### src/rtl/tiny_alu_pkg.sv
// Shared types and defaults for the tiny ALU issue controller and its command buffer.
package tiny_alu_pkg;

  localparam int DEF_INPUT_DATA_BITS = 8;
  localparam int DEF_OPCODE_BITS     = 3;

  typedef enum logic [DEF_OPCODE_BITS-1:0] {
    OP_NOP = 3'd0,
    OP_ADD = 3'd1,
    OP_AND = 3'd2,
    OP_XOR = 3'd3,
    OP_MUL = 3'd4
  } alu_op_e;

  typedef enum logic [1:0] {
    ST_IDLE,
    ST_BUSY,
    ST_RESP
  } issue_state_e;

  // Opcodes that actually need the ALU; everything else is answered locally.
  function automatic logic is_alu_op(input logic [31:0] op);
    return (op >= 32'(OP_ADD)) && (op <= 32'(OP_MUL));
  endfunction

  function automatic logic is_nop(input logic [31:0] op);
    return op == 32'(OP_NOP);
  endfunction

endpackage

### src/rtl/tiny_alu_issue_fifo.sv
// Synchronous command buffer: combinational head read, registered full/empty flags.
module tiny_alu_issue_fifo #(
  parameter int WIDTH = 8,
  parameter int DEPTH = 4
) (
  input  logic             clk_i,
  input  logic             rst_i,
  input  logic             push_i,
  input  logic [WIDTH-1:0] wr_data_i,
  input  logic             pop_i,
  output logic [WIDTH-1:0] rd_data_o,
  output logic             full_o,
  output logic             empty_o
);

  localparam int PTR_BITS = $clog2(DEPTH);
  localparam int CNT_BITS = PTR_BITS + 1;

  logic [WIDTH-1:0]    mem_q [DEPTH];
  logic [PTR_BITS-1:0] wr_ptr_q, wr_ptr_d;
  logic [PTR_BITS-1:0] rd_ptr_q, rd_ptr_d;
  logic [CNT_BITS-1:0] count_q, count_d;
  logic                full_q, full_d;
  logic                empty_q, empty_d;
  logic                do_push, do_pop;

  // NOTE: every always_comb output gets a value before any branch, so no latch can be inferred.
  always_comb begin
    do_push  = push_i && !full_q;
    do_pop   = pop_i && !empty_q;
    wr_ptr_d = wr_ptr_q + PTR_BITS'(do_push);
    rd_ptr_d = rd_ptr_q + PTR_BITS'(do_pop);
    count_d  = count_q + CNT_BITS'(do_push) - CNT_BITS'(do_pop);
    full_d   = (count_d == CNT_BITS'(DEPTH));
    empty_d  = (count_d == '0);
  end

  // NOTE: sequential state uses non-blocking assignments so every flop samples pre-edge values.
  always_ff @(posedge clk_i) begin
    if (rst_i) begin
      wr_ptr_q <= '0;
      rd_ptr_q <= '0;
      count_q  <= '0;
      full_q   <= 1'b0;
      empty_q  <= 1'b1;
    end else begin
      wr_ptr_q <= wr_ptr_d;
      rd_ptr_q <= rd_ptr_d;
      count_q  <= count_d;
      full_q   <= full_d;
      empty_q  <= empty_d;
    end
  end

  // NOTE: storage is not reset; the pointers and flags alone decide which entries are valid.
  always_ff @(posedge clk_i) begin
    if (do_push) begin
      mem_q[wr_ptr_q] <= wr_data_i;
    end
  end

  assign rd_data_o = mem_q[rd_ptr_q];
  assign full_o    = full_q;
  assign empty_o   = empty_q;

endmodule

### src/rtl/tiny_alu_issue_ctrl.sv
// Issue controller for a tiny multi-cycle ALU: buffers commands, issues them one at a
// time in acceptance order, and returns one response (result or error) per command.
module tiny_alu_issue_ctrl
  import tiny_alu_pkg::*;
#(
  parameter int INPUT_DATA_BITS = DEF_INPUT_DATA_BITS,
  parameter int OPCODE_BITS     = DEF_OPCODE_BITS,
  parameter int FIFO_DEPTH      = 4,
  parameter int TIMEOUT_CYCLES  = 16
) (
  input  logic                         clk_i,
  input  logic                         rst_i,
  input  logic                         cmd_valid_i,
  output logic                         cmd_ready_o,
  input  logic [OPCODE_BITS-1:0]       cmd_op_i,
  input  logic [INPUT_DATA_BITS-1:0]   cmd_a_i,
  input  logic [INPUT_DATA_BITS-1:0]   cmd_b_i,
  output logic                         start_o,
  output logic [OPCODE_BITS-1:0]       op_o,
  output logic [INPUT_DATA_BITS-1:0]   a_o,
  output logic [INPUT_DATA_BITS-1:0]   b_o,
  input  logic                         done_i,
  input  logic [2*INPUT_DATA_BITS-1:0] result_i,
  output logic                         rsp_valid_o,
  input  logic                         rsp_ready_i,
  output logic [2*INPUT_DATA_BITS-1:0] rsp_result_o,
  output logic [OPCODE_BITS-1:0]       rsp_op_o,
  output logic                         rsp_err_o
);

  localparam int RES_BITS = 2 * INPUT_DATA_BITS;
  localparam int CMD_BITS = OPCODE_BITS + 2 * INPUT_DATA_BITS;
  localparam int TMO_BITS = $clog2(TIMEOUT_CYCLES + 1);

  issue_state_e               state_q, state_d;
  logic                       start_q, start_d;
  logic [OPCODE_BITS-1:0]     op_q, op_d;
  logic [INPUT_DATA_BITS-1:0] a_q, a_d, b_q, b_d;
  logic [TMO_BITS-1:0]        cnt_q, cnt_d;
  logic                       rsp_valid_q, rsp_valid_d;
  logic [RES_BITS-1:0]        rsp_result_q, rsp_result_d;
  logic [OPCODE_BITS-1:0]     rsp_op_q, rsp_op_d;
  logic                       rsp_err_q, rsp_err_d;

  logic                       fifo_pop, fifo_full, fifo_empty;
  logic [CMD_BITS-1:0]        fifo_rd_data;
  logic [OPCODE_BITS-1:0]     head_op;
  logic [INPUT_DATA_BITS-1:0] head_a, head_b;

  tiny_alu_issue_fifo #(
    .WIDTH (CMD_BITS),
    .DEPTH (FIFO_DEPTH)
  ) u_fifo (
    .clk_i     (clk_i),
    .rst_i     (rst_i),
    .push_i    (cmd_valid_i),
    .wr_data_i ({cmd_op_i, cmd_a_i, cmd_b_i}),
    .pop_i     (fifo_pop),
    .rd_data_o (fifo_rd_data),
    .full_o    (fifo_full),
    .empty_o   (fifo_empty)
  );

  assign {head_op, head_a, head_b} = fifo_rd_data;

  always_comb begin
    state_d      = state_q;
    start_d      = start_q;
    op_d         = op_q;
    a_d          = a_q;
    b_d          = b_q;
    cnt_d        = cnt_q;
    rsp_valid_d  = rsp_valid_q;
    rsp_result_d = rsp_result_q;
    rsp_op_d     = rsp_op_q;
    rsp_err_d    = rsp_err_q;
    fifo_pop     = 1'b0;

    unique case (state_q)
      ST_IDLE: begin
        if (!fifo_empty) begin
          fifo_pop = 1'b1;
          op_d     = head_op;
          a_d      = head_a;
          b_d      = head_b;
          cnt_d    = '0;
          if (is_alu_op(32'(head_op))) begin
            state_d = ST_BUSY;
          end else begin
            // NOP and undefined opcodes never reach the ALU.
            state_d      = ST_RESP;
            rsp_valid_d  = 1'b1;
            rsp_result_d = '0;
            rsp_op_d     = head_op;
            rsp_err_d    = !is_nop(32'(head_op));
          end
        end
      end

      ST_BUSY: begin
        start_d = 1'b1;
        if (done_i) begin
          start_d      = 1'b0;
          state_d      = ST_RESP;
          rsp_valid_d  = 1'b1;
          rsp_result_d = result_i;
          rsp_op_d     = op_q;
          rsp_err_d    = 1'b0;
        end else if (cnt_q == TMO_BITS'(TIMEOUT_CYCLES - 1)) begin
          start_d      = 1'b0;
          state_d      = ST_RESP;
          rsp_valid_d  = 1'b1;
          rsp_result_d = '0;
          rsp_op_d     = op_q;
          rsp_err_d    = 1'b1;
        end else begin
          cnt_d = cnt_q + TMO_BITS'(1);
        end
      end

      ST_RESP: begin
        if (rsp_ready_i) begin
          rsp_valid_d = 1'b0;
          state_d     = ST_IDLE;
        end
      end

      default: state_d = ST_IDLE;
    endcase
  end

  always_ff @(posedge clk_i) begin
    if (rst_i) begin
      state_q      <= ST_IDLE;
      start_q      <= 1'b0;
      op_q         <= '0;
      a_q          <= '0;
      b_q          <= '0;
      cnt_q        <= '0;
      rsp_valid_q  <= 1'b0;
      rsp_result_q <= '0;
      rsp_op_q     <= '0;
      rsp_err_q    <= 1'b0;
    end else begin
      state_q      <= state_d;
      start_q      <= start_d;
      op_q         <= op_d;
      a_q          <= a_d;
      b_q          <= b_d;
      cnt_q        <= cnt_d;
      rsp_valid_q  <= rsp_valid_d;
      rsp_result_q <= rsp_result_d;
      rsp_op_q     <= rsp_op_d;
      rsp_err_q    <= rsp_err_d;
    end
  end

  assign cmd_ready_o  = !fifo_full;
  assign start_o      = start_q;
  assign op_o         = op_q;
  assign a_o          = a_q;
  assign b_o          = b_q;
  assign rsp_valid_o  = rsp_valid_q;
  assign rsp_result_o = rsp_result_q;
  assign rsp_op_o     = rsp_op_q;
  assign rsp_err_o    = rsp_err_q;

endmodule

### config.mk
export PLATFORM = ihp-sg13g2
export DESIGN_NAME = tiny_alu_issue_ctrl
export DESIGN_NICKNAME = d
export VERILOG_FILES = /design/src/rtl/tiny_alu_pkg.sv /design/src/rtl/tiny_alu_issue_fifo.sv /design/src/rtl/tiny_alu_issue_ctrl.sv
export SDC_FILE = /design/constraint.sdc
export NUM_CORES = 1
export LEC_CHECK = 0
export BUFFER_PORTS_ARGS = -buffer_cell sg13g2_buf_2
export CORE_MARGIN = 18
export CORE_UTILIZATION = 52
export CTS_CLUSTER_SIZE = 8
export DETAILED_ROUTE_END_ITERATION = 8
export PLACE_DENSITY = 0.78
export SLEW_MARGIN = 25
export SYNTH_ARGS = -nofsm -noshare
export SYNTH_HDL_FRONTEND = slang
export SYNTH_HIERARCHICAL = 1
export SYNTH_SLANG_ARGS = --single-unit
### constraint.sdc
create_clock -name clk_i -period 1.56 [get_ports clk_i]
set_input_delay 0.468 -clock clk_i [delete_from_list [all_inputs] [get_ports clk_i]]
set_output_delay 0.468 -clock clk_i [all_outputs]
set_load 0.02 [all_outputs]
# ---- After elaboration in Yosys (flattened, before gate mapping)
# Memory sizes are Yosys's and may differ from the RTL's. A register that Yosys moved wholly into a read port is not among the register bits.
# Cells that the tools add are included.
dict set report totals {
  regBits 57
  ramBits 76
  inputBits 40
  word_cells 87
  mem_count 1
}
# memory words width rd rd_ports_with_merged_regs wr line_no
set memory_table {}
lappend memory_table {u_fifo.mem_q 4 19 1 1 1 tiny_alu_issue_fifo.sv:19} ;# logic [WIDTH-1:0] mem_q [DEPTH];
dict set report op_classes {
  n_addsub 5
  order_cmp 2
  eq_ne 10
  muxes 37
  bitwise_logic 1
  reduce_logical 16
}
# operator n
set op_table {}
lappend op_table {{two-way mux 16 bit} 4}
lappend op_table {{case mux 16 bit (2 select lines)} 1}
lappend op_table {{two-way mux 5 bit} 3}
lappend op_table {{two-way mux 1 bit} 14}
lappend op_table {{two-way mux 2 bit} 6}
lappend op_table {{two-way mux 3 bit} 4}
lappend op_table {{inequality test 2 bit, second input constant} 5}
lappend op_table {{case mux 5 bit (2 select lines)} 1}
lappend op_table {{AND reduction 4 bit} 2}
lappend op_table {{logical NOT 3 bit} 2}
lappend op_table {{case mux 2 bit (3 select lines)} 1}
lappend op_table {{case mux 3 bit (2 select lines)} 1}
lappend op_table {{adder 5 x 1 -> 5 bit, second input constant} 1}
lappend op_table {{== test 5 x 4 -> 1 bit, second input constant} 1}
lappend op_table {{AND reduction 5 bit} 1}
lappend op_table {{adder 2 x 1 -> 2 bit} 2}
lappend op_table {{adder 3 x 1 -> 3 bit} 1}
lappend op_table {{== test 3 bit, second input constant} 1}
lappend op_table {{greater-or-equal comparator 3 x 1 -> 1 bit, second input constant} 1}
lappend op_table {{less-or-equal comparator 3 bit, second input constant} 1}
lappend op_table {{logical AND 1 bit} 3}
lappend op_table {{logical NOT 1 bit} 3}
lappend op_table {{inequality test 3 bit, second input constant} 1}
lappend op_table {{case mux 1 bit (3 select lines)} 1}
lappend op_table {{10 further kinds} 10}

# ---- Longest topological paths before layout
dict set report logic_depth {
  word_depth 5
  mapped_depth 9
}

# ---- Hierarchy
# The synthesis kept the hierarchy.
# module n_inst cells_per_inst area_each_um2 seq_area_each_um2
set modules_own_cells {}
lappend modules_own_cells {tiny_alu_issue_fifo 1 242 7028.9 4164.0}
lappend modules_own_cells {tiny_alu_issue_ctrl 1 249 4073.2 2351.5}

# ---- Worst setup path before layout
# OpenSTA, ideal clock, no wires.
dict set report synth_timing {
  kind {register -> register}
  from {reg, netlist name u_fifo/rd_ptr_q[0]}
  to {reg rsp_result_q[10] (netlist: rsp_result_o[10])}
  setup_ps 126
  arrival_ps 1429
  required_ps 1434
  path_slack_ps 5
  path_stages_with_launch 10
  n_path_buf 4
  path_cell_list {dfrbpq_1 buf_1 buf_2 mux4_1 o21ai_1 a21o_1 nand4_1 buf_4 buf_16 o21ai_1}
}
# element line_no
set synth_lines {}
lappend synth_lines {{end signal: assignment} tiny_alu_issue_ctrl.sv:152} ;# rsp_result_q <= rsp_result_d;
lappend synth_lines {{end: declaration} tiny_alu_issue_ctrl.sv:41} ;# logic [RES_BITS-1:0] rsp_result_q, rsp_result_d;

==> impl.org <==
** Layout
- Layout Nets :: 814
- Cells fill roughly two thirds of the core in the end.
- Compared with the post-synthesis result, the final layout area differs by 28.6%.
- In the final layout, the share of cells above drive strength 1 is 21.4%.
- The repair_antennas step left the layout with diodes totalling 0.

** Synthesis
- Post-synthesis register bit count :: about 130
- List of most frequent post-synthesis cells :: 133 x sg13g2_dfrbpq_1, 62 x sg13g2_mux2_1, 58 x sg13g2_nand2_1
- Mapped Area :: about 11000 sq um
- Cell variety after synth :: 36
- Post-Synthesis Mean Instance Area :: roughly 23 sq um
- sg13g2_dfrbpq_1 takes more of the synthesized area than any other cell.
- Post-synthesis cell count :: between 400 and 500
- During synthesis, Yosys emitted a total of 4 warnings.
- Largest cells by area after synthesis :: sg13g2_dfrbpq_1 59%, sg13g2_mux2_1 10%, sg13g2_mux4_1 6.5%
- Most used standard cell by instance count after synthesis :: sg13g2_dfrbpq_1
- Sequential-to-total area share from yosys stat :: 58.7%
- Area share of the leading cell type in the synthesized netlist :: between 50% and 60%
- Dominant register cell in the synthesized netlist :: sg13g2_dfrbpq_1

** Route
- Drt first pass iters :: 4
- The final route contains roughly 4200 vias.
- DR DRC count :: 0
- In this run the remaining antenna-violating nets after routing total 0.
- After the first detailed-routing iteration, the DRC count stood at roughly 210.
- Per-cell via count in the routed design :: ~5.4
- Summed over all layers, the routed wires come to ~20 mm.
- Routed wire per std cell :: 25.4 microns

** Floorplan
- For this configuration, the core starts out at a cell density of 53.1%.
- After floorplanning, the core was sized to cover 20900 sq um.
- Tapcell count :: 0
- Total number of placement rows :: 38
- Chip width :: 182 microns
- Height of the die :: 182 microns
- The die covers approximately 33000 sq um.
- During I/O placement, the number of pins put on the boundary was roughly 80.

** Setup path
- The critical path is of the flop to flop type.
- At the worst endpoint, the arrival time is 1.65 ns.
- Crit path launch type :: flop
- Crit Path Max Fanout :: 8
- The worst setup path is captured at a flop.
- Required arrival time at the worst endpoint :: 1.79 ns

** Hold path
- The worst hold path belongs to the class input pin to flop.

** Power
- The clock network is responsible for around a third of the overall power.
- Across the VDD grid, the largest voltage drop is approximately 13 mV.
- Power Total :: ~12 mW
- For this design the total switching power over the nets is around 2.4 mW.
- Switching power share of the total :: 19.5%
- Per report_power, the combinational group accounts for ~14% of the total.
- Int Power :: between 9 and 10 mW
- Total power density per cell area :: between 800 and 900 nW/um^2
- In this run the static leakage power is about 520 nW.
- Of the total power, registers draw 51.1%.

** Status
- The final reports fail on max-fanout violations.
- The run finished, with violations left.

** Clock network
- The tree built by TritonCTS fans out to ~130 sinks.
- Total CTS buffers :: 49
- CTS clk-pin slew, worst paths :: ~0.02 ns
- CTS HTree Levels :: 5
- CTS placed an instance of sg13g2_buf_8 at the clock tree root.
- Hold repair after CTS inserted 0 buffers.
- TritonCTS built the clock tree.
- Clock insertion delay at the later pin of the skew report :: approximately 0.37 ns
- Number of buffers on the longest clock path :: 3

** Placement
- DPL Wire Length :: 14.6 mm
- Port buffering added approximately 80 buffers.
- Routability-driven placement finished with a final weighted congestion of 0.522.

** Global route
- Entering global routing, the biggest net connects 17 pins.
- Overall routing resource usage :: between 8 and 9%
- The number of global-route vias before repair came to 4604.
- The first global-routing pass estimated 31.3 mm of wire.
- For this run the aggregate overflow at the end of global routing stands at 0.
- Number of antenna violations at the first check in global routing :: 0

** Timing
- RSZ-0062 raised after global routing :: false
- Transition at the pin with the smallest max-transition slack :: ~0.4 ns
- The routed design could run at a clock period as short as 1.41 ns.
- Worst slew margin relative to its limit :: a little over four fifths
- The count of endpoints failing hold in the final timing report was 0.
- For the final routed database, the setup TNS stands at 0 ns.
- Static timing analysis puts the maximum clock frequency at between 700 and 800 MHz.
- Final Setup Violations :: 0
- Post-route clock period utilization :: between 90 and 100%
- The total count of max-transition violations in the final report was 0.
- The max-fanout violation count came to 1.
- For the final database, setup skew stands at approximately 0.011 ns.

** Job
- Maximum capacitance violations :: 0
[per-stage QoR]
| step | hold slack (ns) | instances | instance area, sq um | setup WS (ns) |
|---|---|---|---|---|
| floorplan | 0.292 | 622 | 12100 | 0.00460 |
| global placement | 0.286 | 721 | 12700 | 0.0856 |
| detailed placement | 0.291 | 721 | 12700 | 0.0346 |
| CTS | 0.249 | 775 | 14300 | 0.0213 |
| global route | 0.238 | 777 | 14300 | 0.0384 |
| finish | 0.268 | 777 | 14300 | 0.146 |
[layer usage]
layer	up-vias	wire, microns	track usage, %
Metal1	2273	-	-
Metal2	1871	11200	21.9
Metal3	61	8240	12.2
Metal4	2	315	0
Metal5	-	18	0
[sequential cells by signal (all words and copies together) (netlist names), 2 cells and up]
name and count:
u_fifo/rd_ptr_q 2, rsp_op_o 3, state_q 2, u_fifo/mem_q 76
cnt_q 5, u_fifo/wr_ptr_q 2, u_fifo/count_q 3, b_o 8
rsp_result_o 16, op_o 3, a_o 8
[worst max-delay path, stage by stage, from the launching register on]
cell and delay [ns]:
sg13g2_dfrbpq_2 0.23, sg13g2_mux4_1 0.29, sg13g2_o21ai_1 0.12, sg13g2_a21o_1 0.15
sg13g2_nand4_1 0.12, sg13g2_buf_2 0.14, sg13g2_buf_2 0.13, sg13g2_o21ai_1 0.09
[cell families after synthesis]
family | after synthesis | share of synthesized area [%]
compound gates | 69 | 5.87
xor+xnor | 6 | 0.784
buf+inv | 55 | 5.02
flops | 133 | 58.7
mux | 99 | 19.9
other cells | 2 | 0.131
simple gates | 127 | 9.63
[cell usage in the layout (no fill, tap or decap), drive strengths merged, types with 6 or more instances in the layout]
cell type  count
mux4          19
and2           7
tiehi        133
mux2          80
buf          175
dfrbpq       133
inv           35
o21ai         28
a22oi          6
nor2b          6
nor3          11
nor2          22
nand2         59
a21oi         32
[path summary, 6_finish.rpt]
kind                                         start               end  slack [ns]  cells after the start
worst min register to register              b_o[0]            b_o[0]        0.30                      2
worst max-delay path            u_fifo/rd_ptr_q[0]   rsp_result_o[7]        0.15                      7
worst max register to register  u_fifo/rd_ptr_q[0]   rsp_result_o[7]        0.15                      7
worst min-delay path                  result_i[11]  rsp_result_o[11]        0.27                      3
[final cells by class]
class / instances / area, sq um
tie cells: 133 / 965
fillers: 934 / 6610
flip-flops and latches: 133 / 6520
clock inverters: 5 / 27.2
clock buffers: 49 / 1500
multi-input cells: 301 / 4020
repair buffers: 126 / 1090
inverters: 30 / 165
[power by group through the flow]
stage	clock network (mW)	logic, mW	registers, mW
global route	4.50	1.91	6.38
global placement	0	1.68	6.29
finish	4.29	1.75	6.30
detailed placement	0	1.73	6.33
floorplan	0	1.27	6.27
CTS	4.32	1.75	6.30
[repair_timing]
action	4_1_cts	5_1_grt
hold endpoints to repair	0	0
endpoints found under the setup margin	0	8
setup buffers	0	2
resized for setup	0	2
No activity file was read; power rests on OpenSTA's default activity.
